### src/rtl/ex_mem_latch_pkg.sv
// Shared EX/MEM pipeline definitions: control-field widths, bit positions
// within the wb/m control bundles, and the latch FSM state encoding.
package ex_mem_latch_pkg;

  localparam int unsigned WB_W = 2;
  localparam int unsigned M_W  = 3;

  localparam int unsigned WB_REGWRITE = 1;
  localparam int unsigned WB_MEMTOREG = 0;

  localparam int unsigned M_BRANCH   = 2;
  localparam int unsigned M_MEMREAD  = 1;
  localparam int unsigned M_MEMWRITE = 0;

  localparam int unsigned PERF_W = 32;

  typedef enum logic [0:0] {
    ST_RUN  = 1'b0,
    ST_KILL = 1'b1
  } ex_mem_state_e;

endpackage : ex_mem_latch_pkg

### src/rtl/ex_mem_latch.sv
// EX/MEM pipeline register with stall, flush and taken-branch squash.
// Optional bubble counter output enabled by defining EX_MEM_PERF_EN.
module ex_mem_latch
  import ex_mem_latch_pkg::*;
#(
  parameter int unsigned DATA_W = 32,
  parameter int unsigned REG_AW = 5
) (
  input  logic              clk,
  input  logic              rst_n,
  input  logic              stall,
  input  logic              flush,
  input  logic              ex_valid,
  input  logic [WB_W-1:0]   ex_wb_ctl,
  input  logic [M_W-1:0]    ex_m_ctl,
  input  logic [DATA_W-1:0] ex_add_result,
  input  logic              ex_zero,
  input  logic [DATA_W-1:0] ex_alu_result,
  input  logic [DATA_W-1:0] ex_rdata2,
  input  logic [REG_AW-1:0] ex_dest,
  output logic              mem_valid,
  output logic [WB_W-1:0]   mem_wb_ctl,
  output logic              mem_branch,
  output logic              mem_memread,
  output logic              mem_memwrite,
  output logic [DATA_W-1:0] mem_add_result,
  output logic              mem_zero,
  output logic [DATA_W-1:0] mem_alu_result,
  output logic [DATA_W-1:0] mem_rdata2,
  output logic [REG_AW-1:0] mem_dest,
  output logic              mem_pcsrc
`ifdef EX_MEM_PERF_EN
  ,
  output logic [PERF_W-1:0] perf_bubble_count
`endif
);

  logic              valid_q,  valid_d;
  logic [WB_W-1:0]   wb_ctl_q, wb_ctl_d;
  logic [M_W-1:0]    m_ctl_q,  m_ctl_d;
  logic [DATA_W-1:0] add_q,    add_d;
  logic              zero_q,   zero_d;
  logic [DATA_W-1:0] alu_q,    alu_d;
  logic [DATA_W-1:0] rdata2_q, rdata2_d;
  logic [REG_AW-1:0] dest_q,   dest_d;
  ex_mem_state_e     state_q,  state_d;

  logic load;
  logic bubble;
  logic pcsrc;

  assign pcsrc = valid_q & m_ctl_q[M_BRANCH] & zero_q;

  // flush overrides stall, so a flushed edge always advances the latch.
  assign load = ~stall | flush;

  always_comb begin
    state_d = state_q;
    if (load) begin
      unique case (state_q)
        ST_RUN:  if (pcsrc) state_d = ST_KILL;
        ST_KILL: state_d = ST_RUN;
        default: state_d = ST_RUN;
      endcase
    end
  end

  // The edge that enters KILL is the one whose capture gets squashed, so a
  // taken branch kills exactly the instruction directly behind it.
  assign bubble = flush | ~ex_valid | (state_d == ST_KILL);

  always_comb begin
    valid_d  = valid_q;
    wb_ctl_d = wb_ctl_q;
    m_ctl_d  = m_ctl_q;
    add_d    = add_q;
    zero_d   = zero_q;
    alu_d    = alu_q;
    rdata2_d = rdata2_q;
    dest_d   = dest_q;
    if (load) begin
      if (bubble) begin
        valid_d  = 1'b0;
        wb_ctl_d = '0;
        m_ctl_d  = '0;
        add_d    = '0;
        zero_d   = 1'b0;
        alu_d    = '0;
        rdata2_d = '0;
        dest_d   = '0;
      end else begin
        valid_d  = 1'b1;
        wb_ctl_d = ex_wb_ctl;
        m_ctl_d  = ex_m_ctl;
        add_d    = ex_add_result;
        zero_d   = ex_zero;
        alu_d    = ex_alu_result;
        rdata2_d = ex_rdata2;
        dest_d   = ex_dest;
      end
    end
  end

  always_ff @(posedge clk or negedge rst_n) begin
    if (!rst_n) begin
      valid_q  <= 1'b0;
      wb_ctl_q <= '0;
      m_ctl_q  <= '0;
      add_q    <= '0;
      zero_q   <= 1'b0;
      alu_q    <= '0;
      rdata2_q <= '0;
      dest_q   <= '0;
      state_q  <= ST_RUN;
    end else begin
      valid_q  <= valid_d;
      wb_ctl_q <= wb_ctl_d;
      m_ctl_q  <= m_ctl_d;
      add_q    <= add_d;
      zero_q   <= zero_d;
      alu_q    <= alu_d;
      rdata2_q <= rdata2_d;
      dest_q   <= dest_d;
      state_q  <= state_d;
    end
  end

  assign mem_valid      = valid_q;
  assign mem_wb_ctl     = wb_ctl_q;
  assign mem_branch     = m_ctl_q[M_BRANCH];
  assign mem_memread    = m_ctl_q[M_MEMREAD];
  assign mem_memwrite   = m_ctl_q[M_MEMWRITE];
  assign mem_add_result = add_q;
  assign mem_zero       = zero_q;
  assign mem_alu_result = alu_q;
  assign mem_rdata2     = rdata2_q;
  assign mem_dest       = dest_q;
  assign mem_pcsrc      = pcsrc;

`ifdef EX_MEM_PERF_EN
  logic [PERF_W-1:0] perf_cnt_q, perf_cnt_d;

  always_comb begin
    perf_cnt_d = perf_cnt_q;
    if (load && bubble) perf_cnt_d = perf_cnt_q + 1'b1;
  end

  always_ff @(posedge clk or negedge rst_n) begin
    if (!rst_n) perf_cnt_q <= '0;
    else        perf_cnt_q <= perf_cnt_d;
  end

  assign perf_bubble_count = perf_cnt_q;
`endif

endmodule : ex_mem_latch

### config.mk
export PLATFORM = asap7
export DESIGN_NAME = ex_mem_latch
export DESIGN_NICKNAME = d
export VERILOG_FILES = /design/src/rtl/ex_mem_latch_pkg.sv /design/src/rtl/ex_mem_latch.sv
export SDC_FILE = /design/constraint.sdc
export NUM_CORES = 1
export LEC_CHECK = 0
export BUFFER_PORTS_ARGS = -buffer_cell BUFx4_ASAP7_75t_R
export CORE_ASPECT_RATIO = 2
export CORE_MARGIN = 3
export CORE_UTILIZATION = 40
export CORNER = BC
export CTS_BUF_LIST = BUFx8_ASAP7_75t_R
export DETAILED_ROUTE_END_ITERATION = 10
export HOLD_SLACK_MARGIN = 3.0
export PLACE_DENSITY = 0.7
export SETUP_SLACK_MARGIN = 2.0
export SLEW_MARGIN = 20
export SYNTH_ARGS = -nofsm -noshare
export SYNTH_HDL_FRONTEND = slang
export SYNTH_SLANG_ARGS = --single-unit
### constraint.sdc
# times in ps, capacitances in fF
create_clock -name clk -period 370 [get_ports clk]
set_input_delay 74 -clock clk [delete_from_list [all_inputs] [get_ports clk]]
set_output_delay 74 -clock clk [all_outputs]
set_load 2 [all_outputs]
==> results of run 1 <==
## worst max-delay path, delay by kind of cell
kind,cells,cell delay [ps]
simple gates,2,67
compound gates,1,25
buf+inv,2,52
## cell type report
| cell class | count | area, µm² |
|---|---|---|
| flip-flops and latches | 109 | 41.3 |
| tie cells | 109 | 4.77 |
| clock inverters | 5 | 0.685 |
| repair buffers | 223 | 22.8 |
| well taps | 128 | 3.73 |
| inverters | 111 | 4.86 |
| clock buffers | 11 | 1.92 |
| fillers | 803 | 58.5 |
| multi-input cells | 115 | 13.4 |
## worst min-delay path by stage
stage | from | to | slack [ps] | cells after the start
floorplan | state_q | state_q | 37 | 1
global placement | state_q | state_q | 38 | 1
detailed placement | state_q | state_q | 38 | 1
CTS | state_q | state_q | 38 | 1
global route | state_q | state_q | 39 | 1
finish | state_q | state_q | 38 | 1
## sequential cells by signal (all words and copies together), names as in the netlist
register        count
mem_valid           1
mem_zero            1
mem_add_result     32
mem_dest            5
mem_wb_ctl          2
state_q             1
m_ctl_q             3
mem_alu_result     32
mem_rdata2         32
## kinds of logic (layout without fill, tap and decap cells)
kind of cell           after synthesis  count (layout)  share of synthesized area, %
and+or+nand+nor                      5               5                         0.795
other                                1             109                        0.0702
AOI/OAI and AO/OA                  110             110                          20.8
buffers and inverters              144             350                          12.1
DFF                                109             109                          66.3
## per-layer routing
| layer | up-vias | global-route usage (%) |
|---|---|---|
| M7 | - | 0 |
| M6 | 2 | 0 |
| M5 | 2 | 5.86 |
| M4 | 148 | 5.57 |
| M3 | 387 | 12.8 |
| M2 | 2732 | 11.2 |
| M1 | 1802 | - |
## power breakdown
| group | internal (mW) | switching [mW] | total [mW] |
|---|---|---|---|
| sequential | 0.289 | 0.00514 | 0.294 |
| clock | 0.144 | 0.157 | 0.301 |
| combinational | 0.0770 | 0.0661 | 0.143 |
## Yosys cell counts
cell type	instances
INVx1_ASAP7_75t_R	111
DFFASRHQNx1_ASAP7_75t_R	109
AO32x1_ASAP7_75t_R	108
BUFx2_ASAP7_75t_R	30
AND2x2_ASAP7_75t_R	1
AND2x4_ASAP7_75t_R	1
AO211x2_ASAP7_75t_R	1
BUFx12f_ASAP7_75t_R	1
BUFx3_ASAP7_75t_R	1
BUFx6f_ASAP7_75t_R	1
NAND2x1_ASAP7_75t_R	1
NOR2x1_ASAP7_75t_R	1
OAI21x1_ASAP7_75t_R	1
OR3x1_ASAP7_75t_R	1
TIEHIx1_ASAP7_75t_R	1
## layout by cell type (no fill, tap or decap)
cell                      netlist  layout
AND2x2_ASAP7_75t_R              1       1
AND2x4_ASAP7_75t_R              1       1
AO211x2_ASAP7_75t_R             1       1
AO32x1_ASAP7_75t_R            108     108
BUFx3_ASAP7_75t_R               1       1
BUFx4_ASAP7_75t_R               0     220
BUFx6f_ASAP7_75t_R              1       2
BUFx8_ASAP7_75t_R               0      11
CKINVDCx5p33_ASAP7_75t_R        0       1
DFFASRHQNx1_ASAP7_75t_R       109     109
INVx1_ASAP7_75t_R             111     111
INVx3_ASAP7_75t_R               0       1
INVx4_ASAP7_75t_R               0       1
INVx5_ASAP7_75t_R               0       2
NAND2x1_ASAP7_75t_R             1       1
NOR2x1_ASAP7_75t_R              1       1
OAI21x1_ASAP7_75t_R             1       1
OR3x1_ASAP7_75t_R               1       1
TIEHIx1_ASAP7_75t_R             1     109
## through the flow
stage / hold WS, ps / setup slack [ps] / cells / utilization [%]
after floorplan: 36.8 / 189 / 477 / -
after global placement: 38.1 / 112 / 795 / 59.8
after detailed placement: 38.2 / 109 / 795 / 59.8
after CTS: 38.5 / 154 / 811 / 61.5
after global routing: 39.4 / 137 / 811 / 61.5
final: 38.2 / 135 / 811 / 61.5
==> out/results.ini, run 1 <==
[setup_path]
critPathMaxStageDelay_ps = 57
worstRegToRegCells = 4
worstPathCellList = BUFx4 -> NOR2x1 -> AND2x2 -> BUFx6f -> AO32x1
worst_setup_path_end_kind = register
critical_path.startpoint = stall
worstReg2RegStart = m_ctl_q[2]
setup.worst_path.class = in -> reg
critPathArrivalTime_ps = 262
cp_max_fo = 56
cp.required_ps = 397
rr_endpoint = mem_alu_result[27]
timing.critical_path.to = mem_dest[0]
timing.critical_path.from_type = input port
rrSetupSlack_ps = 152
critPathSlowestCell = AND2x2_ASAP7_75t_R

[power_and_ir_drop]
final_total_power_mw = 0.738
power.density_nw_per_um2 = 7890
max-vdd-ir-drop_mv = 2.70
power_leakage_nw = 42.3

[placement]
dpl-instance-area_um2 = 91.0
dpl.hpwl_um = 1660
place_congestion = 0.561
io_buffer_count = 220

[cells_and_area]
area_growth_syn_to_fin_pct = 50.1
post_route_cells_drive_above_1_share_pct = 35.4
final_net_count = 790
num_antenna_cells = 0
fin_area_um2 = 93.6

[cts]
ctsHoldBuffers = 0
cts-root-buf = BUFx8_ASAP7_75t_R
clock_sink_count = 109
number_of_cts_inserted_buffers = 9
cts-root-to-sink-buffers = 2
postCtsSetupRepairBufs = 0
postCtsResizedCells = 0
worstSkewPairLatency_ps = 42
cts.clk_slew.worst_paths_ps = 15
tritoncts = done
cts_max_level = 3

[die]
die_height_um = 23.7
placeableCoreArea_um2 = 152
core.rowCount = 64
die_x_um = 14.8
floorplan.io_pins = 221
floorplan.initialDensity_pct = 41.0
dieArea_um2 = 351

[route]
drt_iter0_drc = 247
wl_per_cell_um = 2.60
remaining_drc_errors = 0
dr.pass1.iters = 4
route.vias.total = 5073
detail_route.wirelength_um = 2110
routed-wl-m3_um = 926
detailed_routed_wire_length_on_m4_um = 320
ant_nets = 0
detail_route.wirelength.m2_um = 578
post_drt_via_cell_ratio = 6.26

[timing]
max_freq_mhz = 4250
worst_slew_margin_rel_pct = 25.0
setup-violations-final = 0
worst_margin_slew_ps = 240
layout_min_cycle_time_ps = 235
pins_over_their_slew_limit = 0
final_tns_setup_ps = 0
post-route-period-util_pct = 63.5
skew_ps = 2.16
timing_hold_violations_final = 0
grt_setup_unrepaired = no

[hold_path]
worstHoldPathType = reg -> reg

[global_routing]
global_route.usage.total_pct = 7.08
grt_max_degree = 109
first_pass_grt_wire_length_um = 3040
first_global_vias = 4796
grt_overflow = 0

[outcome]
outcome = complete, no violations

[logic_synthesis]
postSynthRegisterBits = 109
synth.top_cells.by_area = DFFASRHQNx1_ASAP7_75t_R, AO32x1_ASAP7_75t_R, INVx1_ASAP7_75t_R
syn-cell-area_um2 = 62.3
synth_cell_types = 15
synth_top_area_share_pct = 66.3
synth_warnings = 1
avgSynthCellArea_um2 = 0.169
synth.yosys.seq_area_share_pct = 66.3
synthDominantAreaCellType = DFFASRHQNx1_ASAP7_75t_R
postSynthCellCount = 369

[job]
max_cap_viol_count = 0

Note: power is estimated with default switching activity, not from simulation.
==> run 2: changes to the inputs <==
Settings changed: PLACE_DENSITY 0.7 to 0.72.
Clock period 370 ps to 190 ps, I/O delays scaled along.
==> run 2 against run 1 <==
Against the previous run: register-to-register slack worse by 140 ps; largest power group is now sequential cells; critical path depth fell by 1; clock power up 71%; final cell count rose by 1.1%.
==> out/results.ini, run 2 (synthesis results as in run 1) <==
[power_and_ir_drop]
p_int_mw = 0.964  ; was 0.510 mW
clock_power_share_pct = 37.5  ; was 40.8%
power.combinational.fraction_pct = 20.8  ; was 19.4%
final_total_power_mw = 1.38  ; was 0.738 mW
max-vdd-ir-drop_mv = 5.15  ; was 2.70 mV
power_leakage_nw = 43.2  ; was 42.3 nW
net-switching-power_mw = 0.412  ; was 0.228 mW
netSwitchingFraction_pct = 29.9  ; was 30.9%
power.share.sequential_pct = 41.7  ; was 39.8%
power.density_nw_per_um2 = 14600  ; was 7890 nW/µm²

[cts]
postCtsResizedCells = 0  ; unchanged
cts-root-buf = BUFx8_ASAP7_75t_R  ; unchanged
cts_max_level = 3  ; unchanged
postCtsSetupRepairBufs = 0  ; unchanged
ctsHoldBuffers = 0  ; unchanged
cts.clk_slew.worst_paths_ps = 14  ; was 15 ps
worstSkewPairLatency_ps = 42  ; about the same
cts-root-to-sink-buffers = 2  ; unchanged
clock_sink_count = 109  ; unchanged
tritoncts = done  ; unchanged
number_of_cts_inserted_buffers = 9  ; unchanged

[timing]
worst_margin_slew_ps = 107  ; was 240 ps
setup-violations-final = 0  ; unchanged
grt_setup_unrepaired = no  ; unchanged
max_freq_mhz = 5570
worst_slew_margin_rel_pct = 66.6  ; was 25.0%
setup_ws_ps = 10.5  ; was 135 ps
layout_min_cycle_time_ps = 180
pins_over_their_slew_limit = 0  ; unchanged
skew_ps = 2.20  ; was 2.16 ps
timing_hold_violations_final = 0  ; unchanged
final_tns_setup_ps = 0  ; unchanged
post-route-period-util_pct = 94.5

[hold_path]
worstHoldPathType = in -> async  ; was reg -> reg

[route]
ant_nets = 0  ; unchanged
detailed_routed_wire_length_on_m4_um = 303  ; was 320 µm
wl_per_cell_um = 2.62  ; was 2.60 µm
routed-wl-m3_um = 972  ; was 926 µm
drt_iter0_drc = 214  ; was 247
detail_route.wirelength.m2_um = 570  ; was 578 µm
dr.pass1.iters = 4  ; unchanged
detail_route.wirelength_um = 2150  ; was 2110 µm
route.vias.total = 5098  ; was 5073
post_drt_via_cell_ratio = 6.22  ; was 6.26
remaining_drc_errors = 0  ; unchanged

[global_routing]
first_global_vias = 4970  ; was 4796
grt_overflow = 0  ; unchanged
grt_max_degree = 60  ; was 109
first_pass_grt_wire_length_um = 3090  ; was 3040 µm
global_route.usage.total_pct = 7.22  ; was 7.08%

[placement]
place_congestion = 0.556  ; was 0.561
io_buffer_count = 220  ; unchanged
post-place-ws_ps = 17.4  ; was 109 ps
dpl.hpwl_um = 1770  ; was 1660 µm

[setup_path]
critPathArrivalTime_ps = 217  ; was 262 ps
cp.required_ps = 227  ; was 397 ps
worst_setup_path_end_kind = register  ; unchanged
timing.critical_path.to = mem_rdata2[26]  ; was mem_dest[0]
setup.worst_path.class = reg -> reg  ; was in -> reg
rrSetupSlack_ps = 10  ; was 152 ps
rr_endpoint = mem_rdata2[26]  ; was mem_alu_result[27]
worstReg2RegStart = mem_valid  ; was m_ctl_q[2]
critical_path.startpoint = mem_valid  ; was stall
worstRegToRegCells = 4  ; unchanged
timing.critical_path.from_type = register  ; was input port
cp_max_fo = 59  ; was 56

[cells_and_area]
sequential_cell_area_um2 = 41.3  ; unchanged
area_growth_syn_to_fin_pct = 51.1  ; was 50.1%
commonest_cells_after_routing_fill_and_taps_aside = BUFx4_ASAP7_75t_R, INVx1_ASAP7_75t_R, DFFASRHQNx1_ASAP7_75t_R, TIEHIx1_ASAP7_75t_R, AO32x1_ASAP7_75t_R  ; unchanged
num_antenna_cells = 0  ; unchanged
post_route_cells_drive_above_1_share_pct = 35.8  ; was 35.4%
final_common_cell = BUFx4_ASAP7_75t_R  ; unchanged
nFillCells = 779  ; was 803
multi_input_comb_area_um2 = 13.4  ; unchanged
final_net_count = 800  ; was 790

[die]
floorplan.initialDensity_pct = 41.0  ; unchanged
die_x_um = 14.8  ; unchanged
core.rowCount = 64  ; unchanged
floorplan.io_pins = 221  ; unchanged
die_height_um = 23.7  ; unchanged
placeableCoreArea_um2 = 152  ; unchanged
dieArea_um2 = 351  ; unchanged

[job]
max_cap_viol_count = 0  ; unchanged

[outcome]
outcome = complete, no violations  ; unchanged

run 2: changes by cell type in the layout (fill, tap and decap cells not counted), sizes merged:
cell / before / now
BUF: 234 / 243
INV: 115 / 116
CKINVDC: 1 / 0
run 2: stage by stage:
stage          util [%]  hold WS (ps)  instance area [µm²]  cells
2_1_floorplan         -          21.1                 67.1    477
3_3_place_gp       60.6          38.0                 92.2    805
3_5_place_dp       60.6          38.9                 92.2    805
4_1_cts            61.9          6.06                 94.2    820
5_1_grt            61.9          4.32                 94.2    820
6_report           61.9          5.66                 94.2    820
run 2: worst min-delay path by stage:
stage | from | to | slack [ps] | depth (start not counted)
after floorplan | rst_n | m_ctl_q[0] | 21 | 0
after global placement | state_q | state_q | 38 | 1
after detailed placement | state_q | state_q | 39 | 1
after CTS | rst_n | mem_dest[4] | 6 | 1
after global routing | rst_n | mem_dest[4] | 4 | 1
final | rst_n | mem_dest[4] | 6 | 1
run 2: critical path, stage by stage (launching register included):
cell                     delay, ps
DFFASRHQNx1_ASAP7_75t_R         43
OR3x1_ASAP7_75t_R               26
AO211x2_ASAP7_75t_R             22
BUFx6f_ASAP7_75t_R              18
AO32x1_ASAP7_75t_R              36
run 2: per-layer routing:
layer	global-route usage (%)	vias to the layer above	share of wire (%)
M1	-	1821	-
M2	11.1	2715	27
M3	13.7	415	45
M4	5.07	143	14
M5	6.11	2	14
M6	0	2	0
M7	0	-	0
run 2: power by group through the flow:
stage	Combinational (mW)	Sequential [mW]	Clock [mW]
floorplan	0.111	0.585	0
detailed placement	0.288	0.587	0
global placement	0.286	0.586	0
finish	0.286	0.573	0.516
global route	0.302	0.574	0.545
CTS	0.289	0.574	0.522
run 2: final cells by class:
| class | count | share of cell area, % |
|---|---|---|
| clock inverter | 5 | 0.263 |
| tap | 128 | 3.96 |
| tie | 109 | 5.06 |
| timing repair buffer | 233 | 25.5 |
| sequential | 109 | 43.9 |
| multi-input combinational | 115 | 14.3 |
| inverter | 111 | 5.16 |
| clock buffer | 10 | 1.86 |
==> run 3: changes to the inputs <==
Settings changed: PLACE_DENSITY 0.72 to 0.79.
==> run 3 against run 2 <==
Against the previous run: total power up 4.0%; flip-flop and latch count unchanged; wire length about the same; worst hold slack better by 5.6 ps; final cell count unchanged; critical path depth down 1; critical path type is now reg -> out; clock power up 11%; non-clock buffer count down 1; worst setup slack better by 2.5 ps; combinational power about the same; sequential power about the same.
==> out/results.ini, run 3 (synthesis results as in run 1) <==
[route]
routed-wl-m3_um = 975  ; was 972 µm
route.vias.total = 5095  ; was 5098
ant_nets = 0  ; unchanged
post_drt_via_cell_ratio = 6.21  ; was 6.22
detail_route.wirelength.m2_um = 520  ; was 570 µm
dr.pass1.iters = 5  ; was 4
drt_iter0_drc = 218  ; was 214
remaining_drc_errors = 0  ; unchanged
detailed_routed_wire_length_on_m4_um = 339  ; was 303 µm
wl_per_cell_um = 2.62  ; about the same
detail_route.wirelength_um = 2150  ; about the same

[cells_and_area]
area_growth_syn_to_fin_pct = 51.5  ; was 51.1%
final_net_count = 799  ; was 800
final_common_cell = BUFx4_ASAP7_75t_R  ; unchanged
post-route-util_pct = 62.1  ; was 61.9%
post_route_cells_drive_above_1_share_pct = 36.3  ; was 35.8%
commonest_cells_after_routing_fill_and_taps_aside = BUFx4_ASAP7_75t_R, INVx1_ASAP7_75t_R, DFFASRHQNx1_ASAP7_75t_R, TIEHIx1_ASAP7_75t_R, AO32x1_ASAP7_75t_R  ; unchanged
num_antenna_cells = 0  ; unchanged

[cts]
number_of_cts_inserted_buffers = 9  ; unchanged
cts-root-buf = BUFx8_ASAP7_75t_R  ; unchanged
postCtsResizedCells = 0  ; unchanged
cts-root-to-sink-buffers = 2  ; unchanged
tritoncts = done  ; unchanged
cts_max_level = 3  ; unchanged
worstSkewPairLatency_ps = 42  ; about the same
clock_sink_count = 109  ; unchanged
postCtsSetupRepairBufs = 0  ; unchanged
cts.clk_slew.worst_paths_ps = 19  ; was 14 ps

[setup_path]
worstPathCellList = OR3x1 -> INVx1 -> BUFx4  ; was OR3x1 -> AO211x2 -> BUFx6f -> AO32x1
worstRegToRegCells = 4  ; unchanged
critPathArrivalTime_ps = 139  ; was 217 ps
worst_setup_path_end_kind = primary output  ; was register
worstSetupPathDepth = 3  ; was 4
worstReg2RegStart = mem_zero  ; was mem_valid
cp_max_fo = 2  ; was 59
critical_path.startpoint = mem_zero  ; was mem_valid
timing.critical_path.max_delay_family = flip-flops  ; was compound AO/OA/AOI/OAI gates
worstPathBufferInverterCount = 2  ; was 1
setup.worst_path.class = reg -> out  ; was reg -> reg
critPathSlowestCell = DFFASRHQNx1_ASAP7_75t_R  ; unchanged
rrSetupSlack_ps = 18  ; was 10 ps
rr_endpoint = mem_rdata2[20]  ; was mem_rdata2[26]
timing.critical_path.to = mem_pcsrc  ; was mem_rdata2[26]
critPathMaxStageDelay_ps = 44  ; was 43 ps
cp.required_ps = 152  ; was 227 ps
timing.critical_path.from_type = register  ; unchanged

[global_routing]
first_pass_grt_wire_length_um = 3080  ; was 3090 µm
grt_overflow = 0  ; unchanged
grt_max_degree = 62  ; was 60
first_global_vias = 4979  ; was 4970
global_route.usage.total_pct = 7.19  ; was 7.22%

[power_and_ir_drop]
power.combinational.fraction_pct = 20.1  ; was 20.8%
max-vdd-ir-drop_mv = 5.42  ; was 5.15 mV
net-switching-power_mw = 0.437  ; was 0.412 mW
power.density_nw_per_um2 = 15100  ; was 14600 nW/µm²
netSwitchingFraction_pct = 30.5  ; was 29.9%
power.share.sequential_pct = 40.0  ; was 41.7%
power_leakage_nw = 43.5  ; was 43.2 nW
p_int_mw = 0.994  ; was 0.964 mW
clock_power_share_pct = 39.9  ; was 37.5%

[die]
floorplan.initialDensity_pct = 41.0  ; unchanged
dieArea_um2 = 351  ; unchanged
floorplan.io_pins = 221  ; unchanged
die_x_um = 14.8  ; unchanged
core.rowCount = 64  ; unchanged
placeableCoreArea_um2 = 152  ; unchanged
die_height_um = 23.7  ; unchanged

[hold_path]
worstHoldPathType = in -> reg  ; was in -> async

[job]
max_cap_viol_count = 0  ; unchanged

[timing]
final_tns_setup_ps = 0  ; unchanged
layout_min_cycle_time_ps = 177  ; was 180 ps
max_freq_mhz = 5650  ; was 5570 MHz
pins_over_their_slew_limit = 0  ; unchanged
timing_hold_violations_final = 0  ; unchanged
skew_ps = 2.52  ; was 2.20 ps
worst_slew_margin_rel_pct = 69.0  ; was 66.6%
setup-violations-final = 0  ; unchanged
post-route-period-util_pct = 93.2  ; was 94.5%
grt_setup_unrepaired = no  ; unchanged
worst_margin_slew_ps = 99.3  ; was 107 ps

[placement]
dpl.hpwl_um = 1760  ; was 1770 µm
io_buffer_count = 220  ; unchanged
place_congestion = 0.564  ; was 0.556

[outcome]
outcome = complete, no violations  ; unchanged

[run 3: final cells by class]
| type | count | area (µm²) |
|---|---|---|
| fill | 777 | 57.6 |
| sequential | 109 | 41.3 |
| timing repair buffer | 232 | 24.0 |
| multi-input combinational | 115 | 13.4 |
| inverter | 111 | 4.86 |
| tie | 109 | 4.77 |
| tap | 128 | 3.73 |
| clock buffer | 11 | 1.92 |
| clock inverter | 5 | 0.408 |
[run 3: metrics by stage]
step                      setup WS [ps]  cells  hold slack, ps  total power [mW]  cell area, µm²
after floorplan                    42.2    477            21.1             0.697            67.1
after global placement             21.2    803            38.0             0.870            92.1
after detailed placement           18.8    803            38.5             0.874            92.1
after CTS                          10.8    819            6.89              1.44            94.4
after global routing               6.74    820            10.4              1.48            94.5
final                              12.9    820            11.3              1.43            94.5
[run 3: power groups by stage]
stage	clock network, mW	registers, mW	logic (mW)
2_1_floorplan	0	0.585	0.111
3_5_place_dp	0	0.587	0.287
4_1_cts	0.577	0.574	0.288
5_1_grt	0.602	0.574	0.302
6_report	0.571	0.573	0.287
3_3_place_gp	0	0.586	0.284
[run 3: what timing repair did]
action                                  CTS  global route
endpoints found under the setup margin    0             0
hold buffers                              0             1
endpoints found under the hold margin     0             4
[run 3: how the worst min path moves through the flow]
stage                           startpoint                 end  slack (ps)  cells past startpoint
final                     ex_add_result[9]   mem_add_result[9]          11                      2
after global routing         ex_rdata2[18]      mem_rdata2[18]          10                      2
after CTS                            rst_n  mem_add_result[11]           7                      1
after detailed placement           state_q             state_q          39                      1
after global placement             state_q             state_q          38                      1
after floorplan                      rst_n          m_ctl_q[0]          21                      0
[run 3: layer usage]
metal / part of all wire [%] / vias up / track usage, %
M7: 0 / - / 0
M6: 0 / 2 / 0
M5: 14 / 2 / 6.51
M4: 16 / 153 / 5.64
M3: 45 / 417 / 13.5
M2: 24 / 2701 / 10.3
M1: - / 1820 / -
[run 3: worst register-to-register path: stages, from the launching register on]
cell                     delay, ps
DFFASRHQNx1_ASAP7_75t_R         44
OR3x1_ASAP7_75t_R               26
AO211x2_ASAP7_75t_R             22
BUFx6f_ASAP7_75t_R              21
AO32x1_ASAP7_75t_R              54
